$ cat config.mk
export PLATFORM = asap7
export DESIGN_NAME = operand_fetch_stage
export DESIGN_NICKNAME = d
export VERILOG_FILES = /design/src/rtl/operand_fetch_stage_pkg.sv /design/src/rtl/operand_fetch_stage_reg_scoreboard_file.sv /design/src/rtl/operand_fetch_stage.sv
export SDC_FILE = /design/constraint.sdc
export NUM_CORES = 2
export LEC_CHECK = 0
export BUFFER_PORTS_ARGS = -buffer_cell BUFx4_ASAP7_75t_R
export CAP_MARGIN = 20
export CORE_UTILIZATION = 30
export CORNER = TC
export DETAILED_ROUTE_END_ITERATION = 16
export PLACE_DENSITY = 0.48
export SLEW_MARGIN = 20
export SYNTH_ARGS = -nofsm -noshare
export SYNTH_HDL_FRONTEND = slang
export SYNTH_SLANG_ARGS = --single-unit
$ cat constraint.sdc
# times in ps, capacitances in fF
create_clock -name clk -period 573 [get_ports clk]
set_input_delay 114.6 -clock clk [delete_from_list [all_inputs] [get_ports clk]]
set_output_delay 114.6 -clock clk [all_outputs]
set_load 5 [all_outputs]
$ cat src/rtl/operand_fetch_stage_pkg.sv
// Shared types and constants for the operand fetch stage.
// Register map constants, widths and the issued-instruction bundle.
package operand_fetch_stage_pkg;

   localparam int NUM_GPR  = 29;
   localparam int DATA_W   = 32;
   localparam int MAX_PEND = 5;
   localparam int CTRL_W   = 16;
   localparam int REG_W    = 5;
   localparam int PEND_W   = 3;

   localparam logic [REG_W-1:0] ZERO_REG = 5'd0;
   localparam logic [REG_W-1:0] LO_REG   = 5'd30;
   localparam logic [REG_W-1:0] HI_REG   = 5'd31;

   typedef logic [REG_W-1:0]  reg_t;
   typedef logic [PEND_W-1:0] pend_t;
   typedef logic [DATA_W-1:0] data_t;

   typedef struct packed {
      logic [CTRL_W-1:0] ctrl;
      data_t             rs_data;
      data_t             rt_data;
      reg_t              rd;
      logic              wr_rd;
      logic              wr_hilo;
   } issue_t;

   typedef enum logic {
      OUT_EMPTY = 1'b0,
      OUT_FULL  = 1'b1
   } out_state_e;

   function automatic logic is_gpr(reg_t r);
      return (r != ZERO_REG) && (r < LO_REG);
   endfunction

endpackage

$ cat src/rtl/operand_fetch_stage_reg_scoreboard_file.sv
// Register file with per-register pending-write counters.
// Ports: 2 bypassed read ports, busy/full queries, issue inc, writeback, wb_err_o.
module reg_scoreboard_file
   import operand_fetch_stage_pkg::*;
(
   input  logic  clk,
   input  logic  rst_n,
   input  reg_t  rs_i,
   input  reg_t  rt_i,
   output data_t rs_data_o,
   output data_t rt_data_o,
   output logic  rs_busy_o,
   output logic  rt_busy_o,
   input  reg_t  chk_rd_i,
   output logic  rd_full_o,
   output logic  hilo_full_o,
   input  logic  inc_rd_en_i,
   input  reg_t  inc_rd_i,
   input  logic  inc_hilo_i,
   input  logic  wb_valid_i,
   input  reg_t  wb_rd_i,
   input  data_t wb_data_i,
   input  logic  wb_hilo_valid_i,
   input  data_t wb_lo_i,
   input  data_t wb_hi_i,
   output logic  wb_err_o
);

   data_t gpr_q [1:NUM_GPR];
   data_t gpr_d [1:NUM_GPR];
   data_t lo_q, lo_d;
   data_t hi_q, hi_d;

   pend_t pend_q [1:NUM_GPR];
   pend_t pend_d [1:NUM_GPR];
   pend_t hilo_pend_q, hilo_pend_d;

   logic  wb_err_q, wb_err_d;

   // Post-writeback view of every register number, used by reads and queries
   data_t eff_data [0:31];
   logic  eff_busy [0:31];
   pend_t eff_pend [0:31];
   pend_t hilo_eff;
   logic  wb_gpr;
   logic  hilo_dec;

   assign wb_gpr   = wb_valid_i && is_gpr(wb_rd_i);
   assign hilo_dec = wb_hilo_valid_i && (hilo_pend_q != '0);

   always_comb begin
      hilo_eff = hilo_dec ? hilo_pend_q - pend_t'(1) : hilo_pend_q;
      for (int r = 0; r < 32; r++) begin
         eff_data[r] = '0;
         eff_busy[r] = 1'b0;
         eff_pend[r] = '0;
      end
      for (int r = 1; r <= NUM_GPR; r++) begin
         if (wb_gpr && (wb_rd_i == REG_W'(r))) begin
            eff_data[r] = wb_data_i;
            eff_pend[r] = (pend_q[r] != '0) ? pend_q[r] - pend_t'(1)
                                            : pend_q[r];
         end else begin
            eff_data[r] = gpr_q[r];
            eff_pend[r] = pend_q[r];
         end
         eff_busy[r] = (eff_pend[r] != '0);
      end
      eff_data[30] = wb_hilo_valid_i ? wb_lo_i : lo_q;
      eff_data[31] = wb_hilo_valid_i ? wb_hi_i : hi_q;
      eff_busy[30] = (hilo_eff != '0);
      eff_busy[31] = (hilo_eff != '0);
   end

   assign rs_data_o = eff_data[rs_i];
   assign rt_data_o = eff_data[rt_i];
   assign rs_busy_o = eff_busy[rs_i];
   assign rt_busy_o = eff_busy[rt_i];

   assign rd_full_o   = is_gpr(chk_rd_i) &&
                        (eff_pend[chk_rd_i] == PEND_W'(MAX_PEND));
   assign hilo_full_o = (hilo_eff == PEND_W'(MAX_PEND));

   always_comb begin
      wb_err_d = wb_err_q;
      for (int r = 1; r <= NUM_GPR; r++) begin
         gpr_d[r]  = eff_data[r];
         pend_d[r] = eff_pend[r] +
                     pend_t'(inc_rd_en_i && (inc_rd_i == REG_W'(r)));
      end
      lo_d        = eff_data[30];
      hi_d        = eff_data[31];
      hilo_pend_d = hilo_eff + pend_t'(inc_hilo_i);
      // A writeback nobody was waiting for still lands, but is flagged
      if (wb_gpr && (eff_pend[wb_rd_i] == pend_q[wb_rd_i])
                 && (pend_q[wb_rd_i] == '0)) begin
         wb_err_d = 1'b1;
      end
      if (wb_hilo_valid_i && (hilo_pend_q == '0)) begin
         wb_err_d = 1'b1;
      end
   end

   always_ff @(posedge clk or negedge rst_n) begin
      if (!rst_n) begin
         for (int r = 1; r <= NUM_GPR; r++) begin
            gpr_q[r]  <= '0;
            pend_q[r] <= '0;
         end
         lo_q        <= '0;
         hi_q        <= '0;
         hilo_pend_q <= '0;
         wb_err_q    <= 1'b0;
      end else begin
         for (int r = 1; r <= NUM_GPR; r++) begin
            gpr_q[r]  <= gpr_d[r];
            pend_q[r] <= pend_d[r];
         end
         lo_q        <= lo_d;
         hi_q        <= hi_d;
         hilo_pend_q <= hilo_pend_d;
         wb_err_q    <= wb_err_d;
      end
   end

   assign wb_err_o = wb_err_q;

endmodule

$ cat src/rtl/operand_fetch_stage.sv
// Register-fetch stage: RAW stall via scoreboard, one-deep output register.
// Ports: in_* decoded instr, out_* issued instr, wb_* writebacks, wb_err.
module operand_fetch_stage
   import operand_fetch_stage_pkg::*;
(
   input  logic              clk,
   input  logic              rst_n,
   input  logic              in_valid,
   output logic              in_ready,
   input  logic [4:0]        in_rs,
   input  logic [4:0]        in_rt,
   input  logic [4:0]        in_rd,
   input  logic              in_wr_rd,
   input  logic              in_wr_hilo,
   input  logic [CTRL_W-1:0] in_ctrl,
   output logic              out_valid,
   input  logic              out_ready,
   output logic [DATA_W-1:0] out_rs_data,
   output logic [DATA_W-1:0] out_rt_data,
   output logic [4:0]        out_rd,
   output logic              out_wr_rd,
   output logic              out_wr_hilo,
   output logic [CTRL_W-1:0] out_ctrl,
   input  logic              wb_valid,
   input  logic [4:0]        wb_rd,
   input  logic [DATA_W-1:0] wb_data,
   input  logic              wb_hilo_valid,
   input  logic [DATA_W-1:0] wb_lo,
   input  logic [DATA_W-1:0] wb_hi,
   output logic              wb_err
);

   out_state_e state_q, state_d;
   issue_t     out_q, out_d;
   issue_t     issue;

   data_t rs_data, rt_data;
   logic  rs_busy, rt_busy;
   logic  rd_full, hilo_full;
   logic  hold_out;
   logic  accept;
   logic  inc_rd_en;

   reg_scoreboard_file u_sb (
      .clk             (clk),
      .rst_n           (rst_n),
      .rs_i            (in_rs),
      .rt_i            (in_rt),
      .rs_data_o       (rs_data),
      .rt_data_o       (rt_data),
      .rs_busy_o       (rs_busy),
      .rt_busy_o       (rt_busy),
      .chk_rd_i        (in_rd),
      .rd_full_o       (rd_full),
      .hilo_full_o     (hilo_full),
      .inc_rd_en_i     (inc_rd_en),
      .inc_rd_i        (in_rd),
      .inc_hilo_i      (accept && in_wr_hilo),
      .wb_valid_i      (wb_valid),
      .wb_rd_i         (wb_rd),
      .wb_data_i       (wb_data),
      .wb_hilo_valid_i (wb_hilo_valid),
      .wb_lo_i         (wb_lo),
      .wb_hi_i         (wb_hi),
      .wb_err_o        (wb_err)
   );

   assign out_valid = (state_q == OUT_FULL);
   assign hold_out  = out_valid && !out_ready;

   // Independent of in_valid so upstream may wait on it
   assign in_ready = !rs_busy && !rt_busy &&
                     !(in_wr_rd && rd_full) &&
                     !(in_wr_hilo && hilo_full) &&
                     !hold_out;

   assign accept    = in_valid && in_ready;
   assign inc_rd_en = accept && in_wr_rd && is_gpr(in_rd);

   always_comb begin
      issue.ctrl    = in_ctrl;
      issue.rs_data = rs_data;
      issue.rt_data = rt_data;
      issue.rd      = in_rd;
      issue.wr_rd   = in_wr_rd;
      issue.wr_hilo = in_wr_hilo;
   end

   always_comb begin
      state_d = state_q;
      out_d   = out_q;
      unique case (state_q)
         OUT_EMPTY: begin
            if (accept) begin
               state_d = OUT_FULL;
               out_d   = issue;
            end
         end
         OUT_FULL: begin
            // accept here implies out_ready, so the slot is reloaded
            if (accept) begin
               out_d = issue;
            end else if (out_ready) begin
               state_d = OUT_EMPTY;
            end
         end
         default: state_d = OUT_EMPTY;
      endcase
   end

   always_ff @(posedge clk or negedge rst_n) begin
      if (!rst_n) begin
         state_q <= OUT_EMPTY;
         out_q   <= '0;
      end else begin
         state_q <= state_d;
         out_q   <= out_d;
      end
   end

   assign out_rs_data = out_q.rs_data;
   assign out_rt_data = out_q.rt_data;
   assign out_rd      = out_q.rd;
   assign out_wr_rd   = out_q.wr_rd;
   assign out_wr_hilo = out_q.wr_hilo;
   assign out_ctrl    = out_q.ctrl;

endmodule

# Yosys cells after proc, flatten, opt, wreduce, memory -nomap -nowiden
# Index checks and enable logic that the tools add are counted.
# Widths: inputs -> output; s select.
dict set report op_classes {
  addsub 60
  order_cmp 6
  eq_ne 61
  mux 118
  n_bitwise 5
  reduce_logical 148
}
# cell n
set op_table {}
lappend op_table {{$mux 32} 35}
lappend op_table {{$bmux 32 s5} 2}
lappend op_table {{$mux 3} 65}
lappend op_table {{$reduce_bool 3->1} 60}
lappend op_table {{$eq 5x5->1 const B} 28}
lappend op_table {{$add 3x1->3} 30}
lappend op_table {{$sub 3x1->3 const B} 30}
lappend op_table {{$mux 87} 1}
lappend op_table {{$eq 5x4->1 const B} 16}
lappend op_table {{$logic_and 1x1->1} 77}
lappend op_table {{$bmux 3 s5} 3}
lappend op_table {{$eq 5x3->1 const B} 8}
lappend op_table {{$ge 6x6->1 const B} 4}
lappend op_table {{$not 5->6} 4}
lappend op_table {{$eq 5x2->1 const B} 4}
lappend op_table {{$bmux 1 s5} 2}
lappend op_table {{$eq 5x1->1 const B} 2}
lappend op_table {{$lt 5x5->1 const B} 2}
lappend op_table {{$reduce_bool 5->1} 2}
lappend op_table {{$mux 1} 9}
lappend op_table {{$eq 3x3->1 const B} 2}
lappend op_table {{$logic_not 1->1} 6}
lappend op_table {{$logic_not 3->1} 2}
lappend op_table {{$eq 3x3->1} 1}
lappend op_table {{other kinds (3)} 3}
dict set report totals {
  regBits 1171
  inputBits 140
  out_inout_bits 90
  wordCells 467
}

# Logic depth before layout (Yosys ltp)
dict set report depth {
  depth_word 20
  ltp_mapped 16
  mapped_depth_nobuf 10
}

# Modules after synthesis
# From an unflattened synthesis, not the netlist that was laid out.
dict set report unflattened {
  hier_cells 8762
  hier_area_um2 1174.740
}
# module n_inst cells_each area_each_um2 seq_area_each_um2
set modules_own_cells {}
lappend modules_own_cells {reg_scoreboard_file 1 8348 1112.877 410.544}
lappend modules_own_cells {operand_fetch_stage 1 414 61.863 33.359}

# Least setup slack after synthesis
# Ideal clock, no wire load.
dict set report synth_path {
  path_type {input to register}
  startpoint {input port wb_rd[3]}
  endpoint {register u_sb.pend_q[59] in the netlist's numbering}
  setup_time_ps 18.9
  t_arrival_ps 570.1
  required_ps 554.1
  path_slack_ps -15.9
  path_stages 13
  n_path_buf 4
  path_cell_list {BUFx4f BUFx2 OR5x1 BUFx3 AND2x4 OA33x2 AO31x2 OR5x1 OR4x1 OR4x1 BUFx6f OR5x1 XOR2x2}
}
# element line
set synth_lines {}
lappend synth_lines {{start, declared} operand_fetch_stage.sv:25} ;# input logic [4:0] wb_rd,
lappend synth_lines {{end signal, assigned by index} operand_fetch_stage_reg_scoreboard_file.sv:117} ;# pend_q[r] <= pend_d[r];
lappend synth_lines {{end, declared} operand_fetch_stage_reg_scoreboard_file.sv:34} ;# pend_t pend_q [1:NUM_GPR];

# Final worst setup path
dict set report layout_path {
  startpoint {input port wb_rd[4]}
  endpoint {output port in_ready}
}
dict set report layout_between {
  elab_chain_len 15
  word_cells_on_any_way 139
  cone_classes {order compare: 1; eq/ne: 30; mux: 38; reduce/logical: 70}
}
# element line
set layout_lines {}
lappend layout_lines {{$lt 5x5->1 / $reduce_bool 5->1 (equally long branches)} operand_fetch_stage_pkg.sv:35} ;# return (r != ZERO_REG) && (r < LO_REG);
lappend layout_lines {{$logic_and 1x1->1} operand_fetch_stage_pkg.sv:35}
lappend layout_lines {{$logic_and 1x1->1} operand_fetch_stage_reg_scoreboard_file.sv:48} ;# assign wb_gpr = wb_valid_i && is_gpr(wb_rd_i);
lappend layout_lines {{$logic_and 1x1->1} operand_fetch_stage_reg_scoreboard_file.sv:59} ;# if (wb_gpr && (wb_rd_i == REG_W'(r))) begin
lappend layout_lines {{$mux 3} operand_fetch_stage_reg_scoreboard_file.sv:59}
lappend layout_lines {{$bmux 3 s5} operand_fetch_stage_reg_scoreboard_file.sv:81} ;# (eff_pend[chk_rd_i] == PEND_W'(MAX_PEND));
lappend layout_lines {{$mux 3 (implied by the code) (2 in a row)} operand_fetch_stage_reg_scoreboard_file.sv:81}
lappend layout_lines {{$eq 3x3->1} operand_fetch_stage_reg_scoreboard_file.sv:81}
lappend layout_lines {{$logic_and 1x1->1} operand_fetch_stage_reg_scoreboard_file.sv:80} ;# assign rd_full_o = is_gpr(chk_rd_i) &&
lappend layout_lines {{$logic_and 1x1->1} operand_fetch_stage.sv:73} ;# !(in_wr_rd && rd_full) &&
lappend layout_lines {{$logic_not 1->1} operand_fetch_stage.sv:73}
lappend layout_lines {{$logic_and 1x1->1 (*)} operand_fetch_stage.sv:72} ;# assign in_ready = !rs_busy && !rt_busy &&
lappend layout_lines {{$logic_and 1x1->1 (*)} operand_fetch_stage.sv:73}
lappend layout_lines {{$logic_and 1x1->1 (*)} operand_fetch_stage.sv:74} ;# !(in_wr_hilo && hilo_full) &&
lappend layout_lines {{end, declared} operand_fetch_stage.sv:9} ;# output logic in_ready,
# Mark *: on every way between the ends. The rest lies on a longest branch, timed or not. The select of a mux whose other input is x is not followed.

==> impl_metrics.env <==
export IMPL_fin_crit_ps=603
export IMPL_start_kind="input pin"
export IMPL_dr_total_vias=105000
export IMPL_hold_class="input pin to flop"
export IMPL_core_mm2=0.00401
export IMPL_cts_root_buf="BUFx16f"
export IMPL_synth_top_cells_by_area="DFFASRHQNx1 37%, OA211x2 9.1%, OA21x2 8.1%, NAND2x1 6.6%, BUFx2 6.6%"
export IMPL_diodes=0
export IMPL_finalSetupViolCount=1
export IMPL_io_buffers=229
export IMPL_ios=230
export IMPL_synthArstFlopShare_pct=100
export IMPL_fin_crit_sh_pct=105
export IMPL_yosysTopAreaCell="DFFASRHQNx1"
export IMPL_nFillCells=18700
export IMPL_via_per_inst=9.22
export IMPL_rsz0062_at_grt="yes"
export IMPL_required_ps=458
export IMPL_die_y_um=65.4
export IMPL_cts_tree="built"
export IMPL_yosys_top_cells_count="1171 x DFFASRHQNx1, 1088 x BUFx2, 956 x OA21x2, 939 x OA211x2, 917 x NAND2x1"
export IMPL_place_ws_ps=-50.7
export IMPL_synth_top_area_share_pct=36.8
export IMPL_ant_nets=0
export IMPL_start_util_pct=30.1
export IMPL_fin_nets=10800
export IMPL_synthFlopType="DFFASRHQNx1"
export IMPL_netlist_area_mm2=0.00121
export IMPL_grt_overflow_total=0
export IMPL_clockBufferDepth=4
export IMPL_fin_tns_setup_ps=-30.1
export IMPL_maxSlewViolCount=0
export IMPL_slew_headroom_pct=15.2
export IMPL_wl_per_cell_um=4.13
export IMPL_grt_pass1_vias=87200
export IMPL_dp_cells=11200
export IMPL_htreeDepth=3
export IMPL_status="finished, violations left"
export IMPL_skew_ps=13.9
export IMPL_reg2reg_slack_ps=54
export IMPL_dp_hpwl_mm=31.3
export IMPL_fin_util_pct=34.4
export IMPL_setup_slack_ps=-30.1
export IMPL_yosysSeqAreaShare_pct=36.8
export IMPL_critPathCaptureType="output port"
export IMPL_synth_most_common_cell="DFFASRHQNx1"
export IMPL_drive_above_1_share_pct=39.1
export IMPL_peakVddDrop_mv=3.09
export IMPL_drc=0
export IMPL_area_delta_synth_final_pct=14.0
export IMPL_cts_made_buffers=80
export IMPL_power_leakage_nw=1090
export IMPL_worstSetupPathType="input pin to output port"
export IMPL_drtIter0Drc=2740
export IMPL_hold_viol=0
export IMPL_grt_max_degree=142
export IMPL_final_cells=11400
export IMPL_synth_cell_type_count=48
export IMPL_clk_latency_ps=127
export IMPL_dieArea_mm2=0.00428
export IMPL_violations="negative setup slack"
export IMPL_critical_path_max_fanout=11
export IMPL_worst_pin_slew_ps=271
export IMPL_cp_arrival_ps=489
export IMPL_grt_usage_pct=12.6
export IMPL_fmax_mhz=1660
export IMPL_cts_sinks=1171
export IMPL_first_pass_iters=5
export IMPL_cts_clk_slew_worst_paths_ps=15
export IMPL_avgSynthCellArea_um2=0.132
export IMPL_num_rows=234
export IMPL_seq_area_um2=444
export IMPL_finalWirelength_mm=47.0
export IMPL_whs_ps=28.3
export IMPL_die_w_um=65.4
export IMPL_p_per_area_mw_per_mm2=6610
export IMPL_maxCapViolCount=0
export IMPL_synthCells=9154
export IMPL_grt_pass1_wl_mm=63.6
export IMPL_synth_seq_cells=1171
export IMPL_multi_input_area_um2=663
export IMPL_gp_congestion=0.649
export IMPL_synth_warnings=1
[cell usage in the layout, fill, tap and decap left out, drive strengths merged, types with 65 or more instances in the layout]
cell type	count
AND2	534
AND3	245
AND4	82
AO21	717
AO221	74
AO32	81
AOI21	202
AOI211	95
AOI221	65
BUF	1453
DFFASRHQN	1171
INV	463
NAND2	918
NOR2	239
OA21	956
OA211	939
OAI21	350
OR2	98
OR3	538
TIEHI	1171
[report_power, final]
| group | internal (mW) | total [mW] | switching [mW] |
|---|---|---|---|
| combinational | 1.66 | 3.35 | 1.69 |
| clock | 1.54 | 2.53 | 0.990 |
| sequential | 2.92 | 3.22 | 0.295 |
| total | 6.12 | 9.10 | 2.98 |
[layout make-up]
cell class,count,area share [%]
repair buffers,1334,9.91
multi-input cells,6421,48.2
inverters,446,1.45
clock inverters,18,0.136
tie cells,1171,3.72
well taps,704,1.49
flip-flops and latches,1171,32.3
clock buffers,119,2.87
[state kept, by name, summed over array words and instances (netlist names)]
name / flops
u_sb.lo_q: 32
out_valid: 1
out_rs_data: 32
u_sb.gpr_q: 928
u_sb.hilo_pend_q: 3
u_sb.wb_err_o: 1
out_wr_hilo: 1
out_ctrl: 16
out_rd: 5
out_rt_data: 32
out_wr_rd: 1
u_sb.hi_q: 32
u_sb.pend_q: 87
[per-stage QoR]
step           area (µm²)  power (mW)
4_1_cts              1370        9.06
3_3_place_gp         1330        6.51
6_report             1380        9.10
3_5_place_dp         1330        6.53
5_1_grt              1380        9.33
2_1_floorplan        1260        5.74
[critical path, stage by stage]
cell     delay (ps)
BUFx4            31
INVx2            30
AND4x1           47
BUFx6f           28
BUFx6f           21
AND4x1           36
OA221x2          24
AND3x1           35
AND2x2           24
OR5x1            28
AND3x4           34
BUFx6f           21
[layer usage]
layer  wire, µm  global-route usage [%]  vias to the layer above
M7           19                  0.0347                        -
M6            2                       0                        4
M5         1520                    2.67                        6
M4         4980                    3.05                      747
M3        23100                    26.1                     8080
M2        17400                    29.5                    62000
M1            -                       -                    34200
[cell families after synthesis]
kind of cell           share of synthesized area, %
flip-flops                                     36.8
AO/OA/AOI/OAI                                  33.4
XOR/XNOR                                      0.852
other                                       0.00362
AND/OR/NAND/NOR                                20.5
buffers and inverters                          8.43
[final timing paths]
check                                                   start                     endpoint  cells after the start
max in group asynchronous                               rst_n    u_sb.gpr_q[157]$_DFF_PN0_                      4
worst max-delay path                                 wb_rd[4]                     in_ready                     12
worst min-delay path                                 wb_lo[8]       u_sb.lo_q[8]$_DFF_PN0_                      3
worst min register to register      u_sb.gpr_q[445]$_DFF_PN0_    u_sb.gpr_q[445]$_DFF_PN0_                      1
worst max register to register  u_sb.hilo_pend_q[1]$_DFF_PN0_  out_rs_data[18]$_DFFE_PN0P_                     14
min in group asynchronous                               rst_n    u_sb.pend_q[80]$_DFF_PN0_                      2
[timing repair]
item,in CTS,in global routing
resized for setup,6,14
endpoints found under the setup margin,1,1
cloned,0,0
pin swaps,4,17
setup buffers,17,25
hold buffers,21,0
endpoints found under the hold margin,21,0
No activity file was read; power rests on OpenSTA's default activity.
